`src/rtl/calc_op_sequencer.sv`:
```
// Byte-serial sequencer between the I2C register front end and the calculator:
// collects op/A/B bytes, waits CALC_LAT cycles, then streams the 64-bit result out.
module calc_op_sequencer #(
  parameter int CALC_LAT = 2
) (
  input  logic        clk,
  input  logic        rst_n,
  input  logic [7:0]  in_data,
  input  logic        in_valid,
  output logic        in_ready,
  output logic [7:0]  out_data,
  output logic        out_valid,
  input  logic        out_ready,
  input  logic        abort,
  output logic [31:0] calc_a,
  output logic [31:0] calc_b,
  output logic [1:0]  calc_op,
  input  logic [63:0] calc_result,
  output logic        busy
);

  localparam logic [2:0] S_IDLE = 3'd0;
  localparam logic [2:0] S_LD_A = 3'd1;
  localparam logic [2:0] S_LD_B = 3'd2;
  localparam logic [2:0] S_EXEC = 3'd3;
  localparam logic [2:0] S_OUT  = 3'd4;

  localparam logic [3:0] LAT_END = 4'(CALC_LAT);

  logic [2:0]  state_q, state_d;
  logic [2:0]  byte_cnt_q, byte_cnt_d;
  logic [3:0]  lat_cnt_q, lat_cnt_d;
  logic [31:0] calc_a_q, calc_a_d;
  logic [31:0] calc_b_q, calc_b_d;
  logic [1:0]  calc_op_q, calc_op_d;
  logic [63:0] result_q, result_d;

  logic in_fire;
  logic out_fire;

  // Handshake outputs depend on registered state only.
  assign in_ready  = (state_q == S_IDLE) || (state_q == S_LD_A) || (state_q == S_LD_B);
  assign out_valid = (state_q == S_OUT);
  assign busy      = (state_q != S_IDLE);
  assign out_data  = result_q[{byte_cnt_q, 3'b000} +: 8];
  assign calc_a    = calc_a_q;
  assign calc_b    = calc_b_q;
  assign calc_op   = calc_op_q;

  assign in_fire  = in_valid & in_ready;
  assign out_fire = out_valid & out_ready;

  always_comb begin
    state_d    = state_q;
    byte_cnt_d = byte_cnt_q;
    lat_cnt_d  = lat_cnt_q;
    calc_a_d   = calc_a_q;
    calc_b_d   = calc_b_q;
    calc_op_d  = calc_op_q;
    result_d   = result_q;

    // Abort wins over any transfer in the same cycle; operands are kept.
    if (abort) begin
      state_d    = S_IDLE;
      byte_cnt_d = 3'd0;
      lat_cnt_d  = 4'd0;
    end else begin
      case (state_q)
        S_IDLE: begin
          if (in_fire) begin
            calc_op_d  = in_data[1:0];
            byte_cnt_d = 3'd0;
            state_d    = S_LD_A;
          end
        end
        S_LD_A: begin
          if (in_fire) begin
            calc_a_d[{byte_cnt_q[1:0], 3'b000} +: 8] = in_data;
            if (byte_cnt_q == 3'd3) begin
              byte_cnt_d = 3'd0;
              state_d    = S_LD_B;
            end else begin
              byte_cnt_d = byte_cnt_q + 3'd1;
            end
          end
        end
        S_LD_B: begin
          if (in_fire) begin
            calc_b_d[{byte_cnt_q[1:0], 3'b000} +: 8] = in_data;
            if (byte_cnt_q == 3'd3) begin
              byte_cnt_d = 3'd0;
              lat_cnt_d  = 4'd0;
              state_d    = S_EXEC;
            end else begin
              byte_cnt_d = byte_cnt_q + 3'd1;
            end
          end
        end
        S_EXEC: begin
          // Counter starts at 0, so EXEC spans CALC_LAT+1 cycles.
          if (lat_cnt_q == LAT_END) begin
            result_d   = calc_result;
            byte_cnt_d = 3'd0;
            state_d    = S_OUT;
          end else begin
            lat_cnt_d = lat_cnt_q + 4'd1;
          end
        end
        S_OUT: begin
          if (out_fire) begin
            if (byte_cnt_q == 3'd7) begin
              byte_cnt_d = 3'd0;
              state_d    = S_IDLE;
            end else begin
              byte_cnt_d = byte_cnt_q + 3'd1;
            end
          end
        end
        default: begin
          state_d    = S_IDLE;
          byte_cnt_d = 3'd0;
          lat_cnt_d  = 4'd0;
        end
      endcase
    end
  end

  always_ff @(posedge clk or negedge rst_n) begin
    if (!rst_n) begin
      state_q    <= S_IDLE;
      byte_cnt_q <= 3'd0;
      lat_cnt_q  <= 4'd0;
      calc_a_q   <= 32'd0;
      calc_b_q   <= 32'd0;
      calc_op_q  <= 2'd0;
      result_q   <= 64'd0;
    end else begin
      state_q    <= state_d;
      byte_cnt_q <= byte_cnt_d;
      lat_cnt_q  <= lat_cnt_d;
      calc_a_q   <= calc_a_d;
      calc_b_q   <= calc_b_d;
      calc_op_q  <= calc_op_d;
      result_q   <= result_d;
    end
  end

endmodule

```
`config.mk`:
```
export PLATFORM = ihp-sg13g2
export DESIGN_NAME = calc_op_sequencer
export DESIGN_NICKNAME = d
export VERILOG_FILES = /design/src/rtl/calc_op_sequencer.sv
export SDC_FILE = /design/constraint.sdc
export NUM_CORES = 1
export LEC_CHECK = 0
export ABC_CLOCK_PERIOD_IN_PS = 1300
export BUFFER_PORTS_ARGS = -buffer_cell sg13g2_buf_2
export CAP_MARGIN = 20
export CORE_MARGIN = 24
export CORE_UTILIZATION = 45
export DETAILED_ROUTE_END_ITERATION = 6
export PLACE_DENSITY = 0.7
export SETUP_SLACK_MARGIN = 0.1
export SLEW_MARGIN = 20
export SYNTH_ARGS = -nofsm -noshare
export SYNTH_HDL_FRONTEND = slang
export SYNTH_SLANG_ARGS = --single-unit
```
`constraint.sdc`:
```
create_clock -name clk -period 1.3 [get_ports clk]
set_clock_uncertainty 0.1 [all_clocks]
set_input_delay 0.065 -clock clk [delete_from_list [all_inputs] [get_ports clk]]
set_output_delay 0.065 -clock clk [all_outputs]
set_load 0.02 [all_outputs]
```
# --- Yosys cells after proc, flatten, opt, wreduce, memory -nomap -nowiden ---
# Index checks and enable logic that the tools add are counted.
totals:
  register_bits: 140
  word_cells: 72
op_classes:
  shifts: 3
  n_eq_ne: 18
  reduce_logical: 13
  n_mux: 25
  bitwise_logic: 3
  n_addsub: 3
ops:
  columns: ["operator", "count"]
  rows:
  - ["32-bit bitwise mux", 2]
  - ["64-bit by 7-bit variable part select with 8-bit output", 1]
  - ["3-bit two-way mux", 16]
  - ["8-bit by 7-bit variable shift with 32-bit output (first input constant)", 1]
  - ["8-bit by 7-bit variable part select with 32-bit output", 1]
  - ["4-bit two-way mux", 4]
  - ["3-bit inequality test (second input constant)", 5]
  - ["3-bit case mux with 5 select lines", 1]
  - ["3-bit case mux with 4 select lines", 1]
  - ["4-bit case mux with 3 select lines", 1]
  - ["3-bit AND reduction", 4]
  - ["3-bit by 2-bit equality test with 1-bit output (second input constant)", 3]
  - ["3-bit by 1-bit inequality test with 1-bit output (second input constant)", 3]
  - ["4-bit AND reduction", 2]
  - ["8-bit AND reduction", 1]
  - ["5-bit negator with 7-bit output", 1]
  - ["3-bit equality test (second input constant)", 2]
  - ["3-bit by 2-bit inequality test with 1-bit output (second input constant)", 2]
  - ["4-bit by 1-bit adder with 4-bit output (second input constant)", 1]
  - ["4-bit by 2-bit equality test with 1-bit output (second input constant)", 1]
  - ["3-bit by 1-bit adder with 3-bit output (second input constant)", 1]
  - ["3-bit by 1-bit equality test with 1-bit output (second input constant)", 1]
  - ["3-bit zero test", 1]
  - ["3-bit nonzero test", 1]
  - ["other kinds (6)", 8]

# --- Longest topological paths before layout ---
# Gate-level depths: netlist of run 1.
depth:
  ltp_word: 7
  depth_mapped: 7
  ltp_nobuf: 5

# --- Worst setup path after synthesis of run 1 ---
# No wires, ideal clock.
synth_timing:
  kind: "register to register"
  startpoint: "register lat_cnt_q[0]"
  endpoint: "register result_q[24]"
  arrival_ns: 0.913
  path_buffers: 3
  path_slack_ns: 0.165
  stages_incl_launch_ff: 8
  period_less_slack_ns: 1.135
  cell_sequence: "dfrbpq_1 nand2b_1 or2_1 buf_1 nor2_2 buf_8 buf_8 mux2_1"
synth_via:
  elab_chain_cells: 2
synth_rtl:
  columns: ["item", "line_no", "text"]
  rows:
  - ["start, declared", "32", "logic [3:0] lat_cnt_q, lat_cnt_d;"]
  - ["start signal, assigned", "140", "lat_cnt_q <= lat_cnt_d;"]
  - ["4-bit by 2-bit equality test with 1-bit output", "101", "if (lat_cnt_q == LAT_END) begin"]
  - ["3-bit AND reduction (no line)", null, null]
  - ["end signal, assigned", "144", "result_q <= result_d;"]
  - ["end, declared", "36", "logic [63:0] result_q, result_d;"]
# No other way between the ends.
# A chain may end at the register's enable or synchronous reset.

# --- Worst setup path in the final report of run 1 ---
layout_timing:
  startpoint: "register byte_cnt_q[0]"
  endpoint: "output out_data[6]"
layout_via:
  elab_chain_cells: 1
layout_rtl:
  columns: ["item", "line_no", "text"]
  rows:
  - ["start, declared", "31", "logic [2:0] byte_cnt_q, byte_cnt_d;"]
  - ["start signal, assigned", "139", "byte_cnt_q <= byte_cnt_d;"]
  - ["64-bit by 7-bit variable part select with 8-bit output", "45", "assign out_data = result_q[{byte_cnt_q, 3'b000} +: 8];"]
  - ["end, declared", "11", "output logic [7:0] out_data,"]
# No other way between the ends.

==> impl_metrics.ini, run 1 <==
[grt]
antenna_found_initial = 0
grt_pass1_vias = 4976
grt_max_degree = 17
grt_first_pass_wirelength_mm = 38.2
grt_use_total = 0.0810
grt-ovfl-total = 0

[die]
rows = 41
die_w_um = 207
initial_core_util = 0.461
dieArea_um2 = 42700
pin_count = 154
die_h_um = 207
tap_cells = 0
coreArea_um2 = 24500

[drt]
wl_per_cell_um = 34.2
drtAntennaViolNets = 0
drt-vias-per-instance = 5.91
vias = 4451
route.detailed.drc = 0
drt_pass1_iterations = 4
first_iter_violations = 179
totalWireLength_mm = 25.8

[outcome]
violations = max-fanout violations, negative setup slack
status = finished, violations left

[clock_network]
cts_tree = done
clk_pin_slew_ns = 0.02
cts.sinks = 140
htree_num_levels = 5
numCtsBuffers = 49
cts-root-buf = buf_8
clock_path_buffers = 3
clock_latency_ns = 0.37

[yosys]
synth_top_area_frac = 0.606
synth_top_flop_cell = dfrbpq_1
netlist_instances = 418
yosys_warnings = 1
synth.ff_latch_count = 140
synthTopCellsByArea = dfrbpq_1, mux2_1, mux4_1
yosysUniqueCellTypes = 29
netlist_area_um2 = 11300
avgSynthCellArea_um2 = 27.1
synth_nets = 495
yosysTopAreaCell = dfrbpq_1
seq_area_frac_synth = 0.606

[place]
hpwl_mm = 18.4
place_congestion = 0.584
numPlacedInstances = 598
port_buffers = 153
place_ws_ns = -0.113

[sta]
drv_fanout = 1
hold_slack_ns = 0.00516
setup_violations = 8
finalMaxSlewViolations = 0
fin_ws_ns = -0.108
tns_ns = -0.722
rsz0062_at_grt = yes
clock.fmax_mhz = 710
fin_crit_sh = 1.08
period_needed_ns = 1.41
worst_slew_pin_slew_ns = 0.223
hold_viol_final = 0
slew_headroom = 0.911

[critical_path]
cp_slowest_cell = mux4_1
cp_slowest_stage_delay_ns = 0.26
crit_type = reg2out
cp.required_ns = 1.13
cp-end-kind = output pin
rr_worst_depth = 7
path_max_fanout = 5
worstPathArrival_ns = 1.24
path_cells = buf_8 -> buf_16 -> mux4_1 -> mux2_1 -> buf_8
timing.critical_path.mode_cell = buf_8
startpoint_type = flop

[job]
maxCapViolCount = 0

[final_layout]
drive_gt1_frac = 0.361
fillers = 1038
syn2layout_area_growth_pct = 43.4
insertedDiodeCount = 0
finalNetCount = 820
final_cells = 753

[power]
power_leakage_nw = 694
finalPower_mw = 12.4
ir_worst_vdd_mv = 17.3
powerDensity_nw_per_um2 = 763

[min_path]
hold_path_class = in2async
[state kept, by name, summed over array words and instances, names as in the netlist]
name / flops
byte_cnt_q: 3
calc_a: 32
calc_b: 32
calc_op: 2
lat_cnt_q: 4
result_q: 64
state_q: 3
[through the flow]
| step | util | area (um^2) |
|---|---|---|
| 2_1_floorplan | - | 11300 |
| 3_3_place_gp | 0.520 | 12800 |
| 3_5_place_dp | 0.520 | 12800 |
| 4_1_cts | 0.652 | 16000 |
| 5_1_grt | 0.661 | 16200 |
| 6_report | 0.661 | 16200 |
[placed cells by master (no fill, tap or decap), types with 5 or more instances in the layout]
| master | n |
|---|---|
| dlygate4sd3_1 | 74 |
| nand2_2 | 10 |
| a21o_1 | 5 |
| buf_4 | 7 |
| buf_8 | 60 |
| inv_1 | 17 |
| dfrbpq_1 | 135 |
| buf_16 | 19 |
| buf_2 | 161 |
| nand2_1 | 9 |
| mux4_1 | 16 |
| o21ai_1 | 11 |
| dfrbpq_2 | 5 |
| nand3_1 | 5 |
| nor2_1 | 9 |
| buf_1 | 37 |
| mux2_1 | 138 |
[where the power goes]
part / switching (mW) / internal [mW]
combinational: 0.424 / 0.545
sequential: 0.0852 / 6.13
clock: 1.53 / 3.67
[repair_timing]
action / 4_1_cts / 5_1_grt
hold buffers: 74 / 0
resized for setup: 38 / 25
pin swaps: 8 / 10
hold endpoints to repair: 130 / 0
gates cloned: 0 / 0
endpoints found under the setup margin: 107 / 135
setup buffers: 14 / 6
[worst paths after layout]
kind / startpoint / to / slack (ns)
worst max-delay path: byte_cnt_q[0] / out_data[6] / -0.11
worst min-delay path: rst_n / result_q[54] / 0.005
worst max register to register: lat_cnt_q[2] / result_q[45] / 0.08
worst min register to register: lat_cnt_q[3] / lat_cnt_q[3] / 0.21
max in group asynchronous: rst_n / calc_b[20] / 0.78
min in group clk: out_ready / byte_cnt_q[0] / 0.06
[logic make-up (layout without fill, tap and decap cells)]
kind of cell           Yosys count  after routing  share of synthesized area
multiplexers                   154            154                      0.275
flip-flops                     140            140                      0.606
AND/OR/NAND/NOR                 62             62                     0.0503
buffers and inverters           40            375                     0.0483
AO/OA/AOI/OAI                   20             20                     0.0178
XOR/XNOR                         2              2                    0.00256
[cell usage after synthesis (3+ instances only)]
cell	n
inv_1	5
buf_4	7
mux4_1	16
buf_8	10
nor2_2	3
buf_2	7
dfrbpq_1	140
nand2_1	13
o21ai_1	11
nor2_1	9
or2_1	3
nand2b_1	5
mux2_1	138
nand2_2	6
nor3_1	4
a21oi_1	3
and2_1	4
nand3_1	5
a21o_1	5
buf_1	10
[area by class of cell]
type | count | area (um^2) | area share
clock inverter | 12 | 65.3 | 0.00403
timing repair buffer | 309 | 3810 | 0.235
sequential | 140 | 6870 | 0.423
clock buffer | 49 | 1500 | 0.0927
inverter | 5 | 27.2 | 0.00168
multi-input combinational | 238 | 3950 | 0.244
[critical path: cells and delay by family (launching register included)]
kind	cells	cell delay [ns]
DFF	1	0.19
buffers and inverters	3	0.26
muxes	2	0.42
[metal layers]
layer	GRT usage	up-vias	wire length, um
Metal5	0	-	0
Metal4	0.000416	0	347
Metal3	0.134	72	11900
Metal2	0.196	2096	13500
Metal1	-	2283	-
(Power assumes the default switching activity.)
==> run 2: changes to the inputs <==
Settings changed: RECOVER_POWER set to 100.
==> run 2 against run 1 <==
Clock power hardly changed. Setup slack got worse by 0.00059 ns. Design area is 1.5% lower. Via count is essentially flat. Register-to-register slack worse by 0.16 ns. Fmax about the same. Sequential cell count unchanged. Sequential share of layout area increased by 0.61 points. Combinational power fell by 5.7%. Highest routed layer unchanged. Core utilization is 0.96 points lower. Global-route usage unchanged. Die area stayed put. The run still ends with max-fanout violations, negative setup slack unresolved. Largest cell class unchanged.
==> impl_metrics.ini, run 2 (synthesis gave the netlist of run 1 again) <==
[grt]
antenna_found_initial = 0
grt_max_degree = 17
grt_first_pass_wirelength_mm = 38.2
grt-ovfl-total = 0
grt_use_total = 0.0810
grt_pass1_vias = 4976

[final_layout]
layout_common_cells = mux2_1, dfrbpq_1, buf_1
drive_gt1_frac = 0.251
regMostFlops = result_q
final_cells = 753
final_util = 0.651
syn2layout_area_growth_pct = 41.3
final_common_cell = mux2_1
finalNetCount = 820
largest_reg_flops = 64
insertedDiodeCount = 0

[sta]
hold_viol_final = 0
rsz0062_at_grt = yes
setup_violations = 54
drv_fanout = 1
slew_headroom = 0.909
clock.fmax_mhz = 710
worst_slew_pin_slew_ns = 0.227
fin_crit_sh = 1.08
fin_ws_ns = -0.109
period_needed_ns = 1.41
finalMaxSlewViolations = 0

[power]
intPower_mw = 10.3
net-switching-power_mw = 2.03
p_clk_frac = 0.422
power_frac_comb = 0.074
swShare = 0.165
ir_worst_vdd_mv = 18.5
pwr-share-seq = 0.504
power_leakage_nw = 694
powerDensity_nw_per_um2 = 771

[clock_network]
htree_num_levels = 5
cts.sinks = 140
clock_path_buffers = 3
numCtsBuffers = 49
cts_tree = done
cts-root-buf = buf_8
clk_pin_slew_ns = 0.02
clock_latency_ns = 0.37

[drt]
drtAntennaViolNets = 0
totalWireLength_mm = 25.7
drt-vias-per-instance = 5.92
route.detailed.drc = 0
wl_per_cell_um = 34.1
drt_pass1_iterations = 4
vias = 4454
first_iter_violations = 202

[critical_path]
path_cells = buf_8 -> buf_16 -> mux4_1 -> mux2_1 -> buf_8
cp_slowest_cell = mux4_1
crit_type = reg2out
cp_slowest_stage_delay_ns = 0.26
worstPathArrival_ns = 1.24
startpoint_type = flop
path_max_fanout = 5
cp-end-kind = output pin
timing.critical_path.mode_cell = buf_8
cp.required_ns = 1.13
crit_buf_inv = 3
crit_family = multiplexers

[die]
die_w_um = 207
rows = 41
initial_core_util = 0.461
die_h_um = 207
coreArea_um2 = 24500
pin_count = 154
dieArea_um2 = 42700
tap_cells = 0

[outcome]
status = finished, violations left
violations = max-fanout violations, negative setup slack

[place]
place_congestion = 0.584
place_ws_ns = -0.113
port_buffers = 153
hpwl_mm = 18.4
numPlacedInstances = 598

[min_path]
hold_path_class = in2reg

[job]
maxCapViolCount = 0
run 2: cell count changes in the layout (fill, tap and decap cells not counted), moves of 2 or more:
| cell | change |
|---|---|
| buf_1 | +77 |
| buf_2 | -71 |
| buf_8 | -4 |
| buf_4 | -2 |
| nor2_1 | +2 |
| nor2_2 | -2 |
| nor3_1 | +2 |
| nor3_2 | -2 |
run 2: final timing paths:
path / start / endpoint / slack (ns) / cells past startpoint
max in group asynchronous: rst_n / result_q[62] / 0.61 / 3
worst max-delay path: byte_cnt_q[0] / out_data[6] / -0.11 / 5
worst min-delay path: out_ready / state_q[0] / 0.06 / 6
worst min register to register: calc_b[20] / calc_b[20] / 0.21 / 1
min in group asynchronous: rst_n / result_q[18] / 0.14 / 2
worst max register to register: lat_cnt_q[2] / result_q[11] / -0.08 / 7
run 2: worst reg2reg max path, stage delays in order, from the launching register on:
cell      delay (ns)
dfrbpq_1        0.20
or2_1           0.14
or2_1           0.12
nor2_1          0.07
buf_1           0.17
buf_4           0.17
buf_2           0.11
mux2_1          0.17
run 2: timing repair:
item / CTS / global route
cloned: 0 / 0
hold buffers: 74 / 0
endpoints found under the hold margin: 130 / 0
resized for setup: 38 / 25
setup buffers: 14 / 6
endpoints found under the setup margin: 107 / 135
pin swaps: 8 / 10
run 2: cell type report:
| class | instances | area [um^2] |
|---|---|---|
| Fill cell | 1091 | 8560 |
| Sequential cell | 140 | 6870 |
| Multi-Input combinational cell | 238 | 3930 |
| Timing Repair Buffer | 309 | 3600 |
| Clock buffer | 49 | 1500 |
| Clock inverter | 12 | 65.3 |
| Inverter | 5 | 27.2 |
run 2: per-stage QoR:
step                      power (mW)  setup TNS [ns]  hold WS, ns  instance area [um^2]
final                           12.3           -1.91       0.0626                 16000
after global routing            12.7           -9.18       0.0454                 16000
after CTS                       12.4          -0.926       0.0117                 16000
after detailed placement        7.05           -4.05        0.155                 12800
after global placement          7.03           -1.04        0.154                 12800
after floorplan                 6.64               0       0.0620                 11300
run 2: power by group through the flow:
stage	clock [mW]	combinational, mW	sequential, mW
finish	5.21	0.914	6.21
global route	5.45	0.979	6.23
CTS	5.24	0.958	6.22
detailed placement	0	0.789	6.26
global placement	0	0.779	6.26
floorplan	0	0.281	6.36
run 2: metal layers:
metal   routed length (um)  part of all wire  GRT usage
Metal5                   0                 0          0
Metal4                 506             0.020   0.000416
Metal3               11900              0.46      0.134
Metal2               13300              0.52      0.196
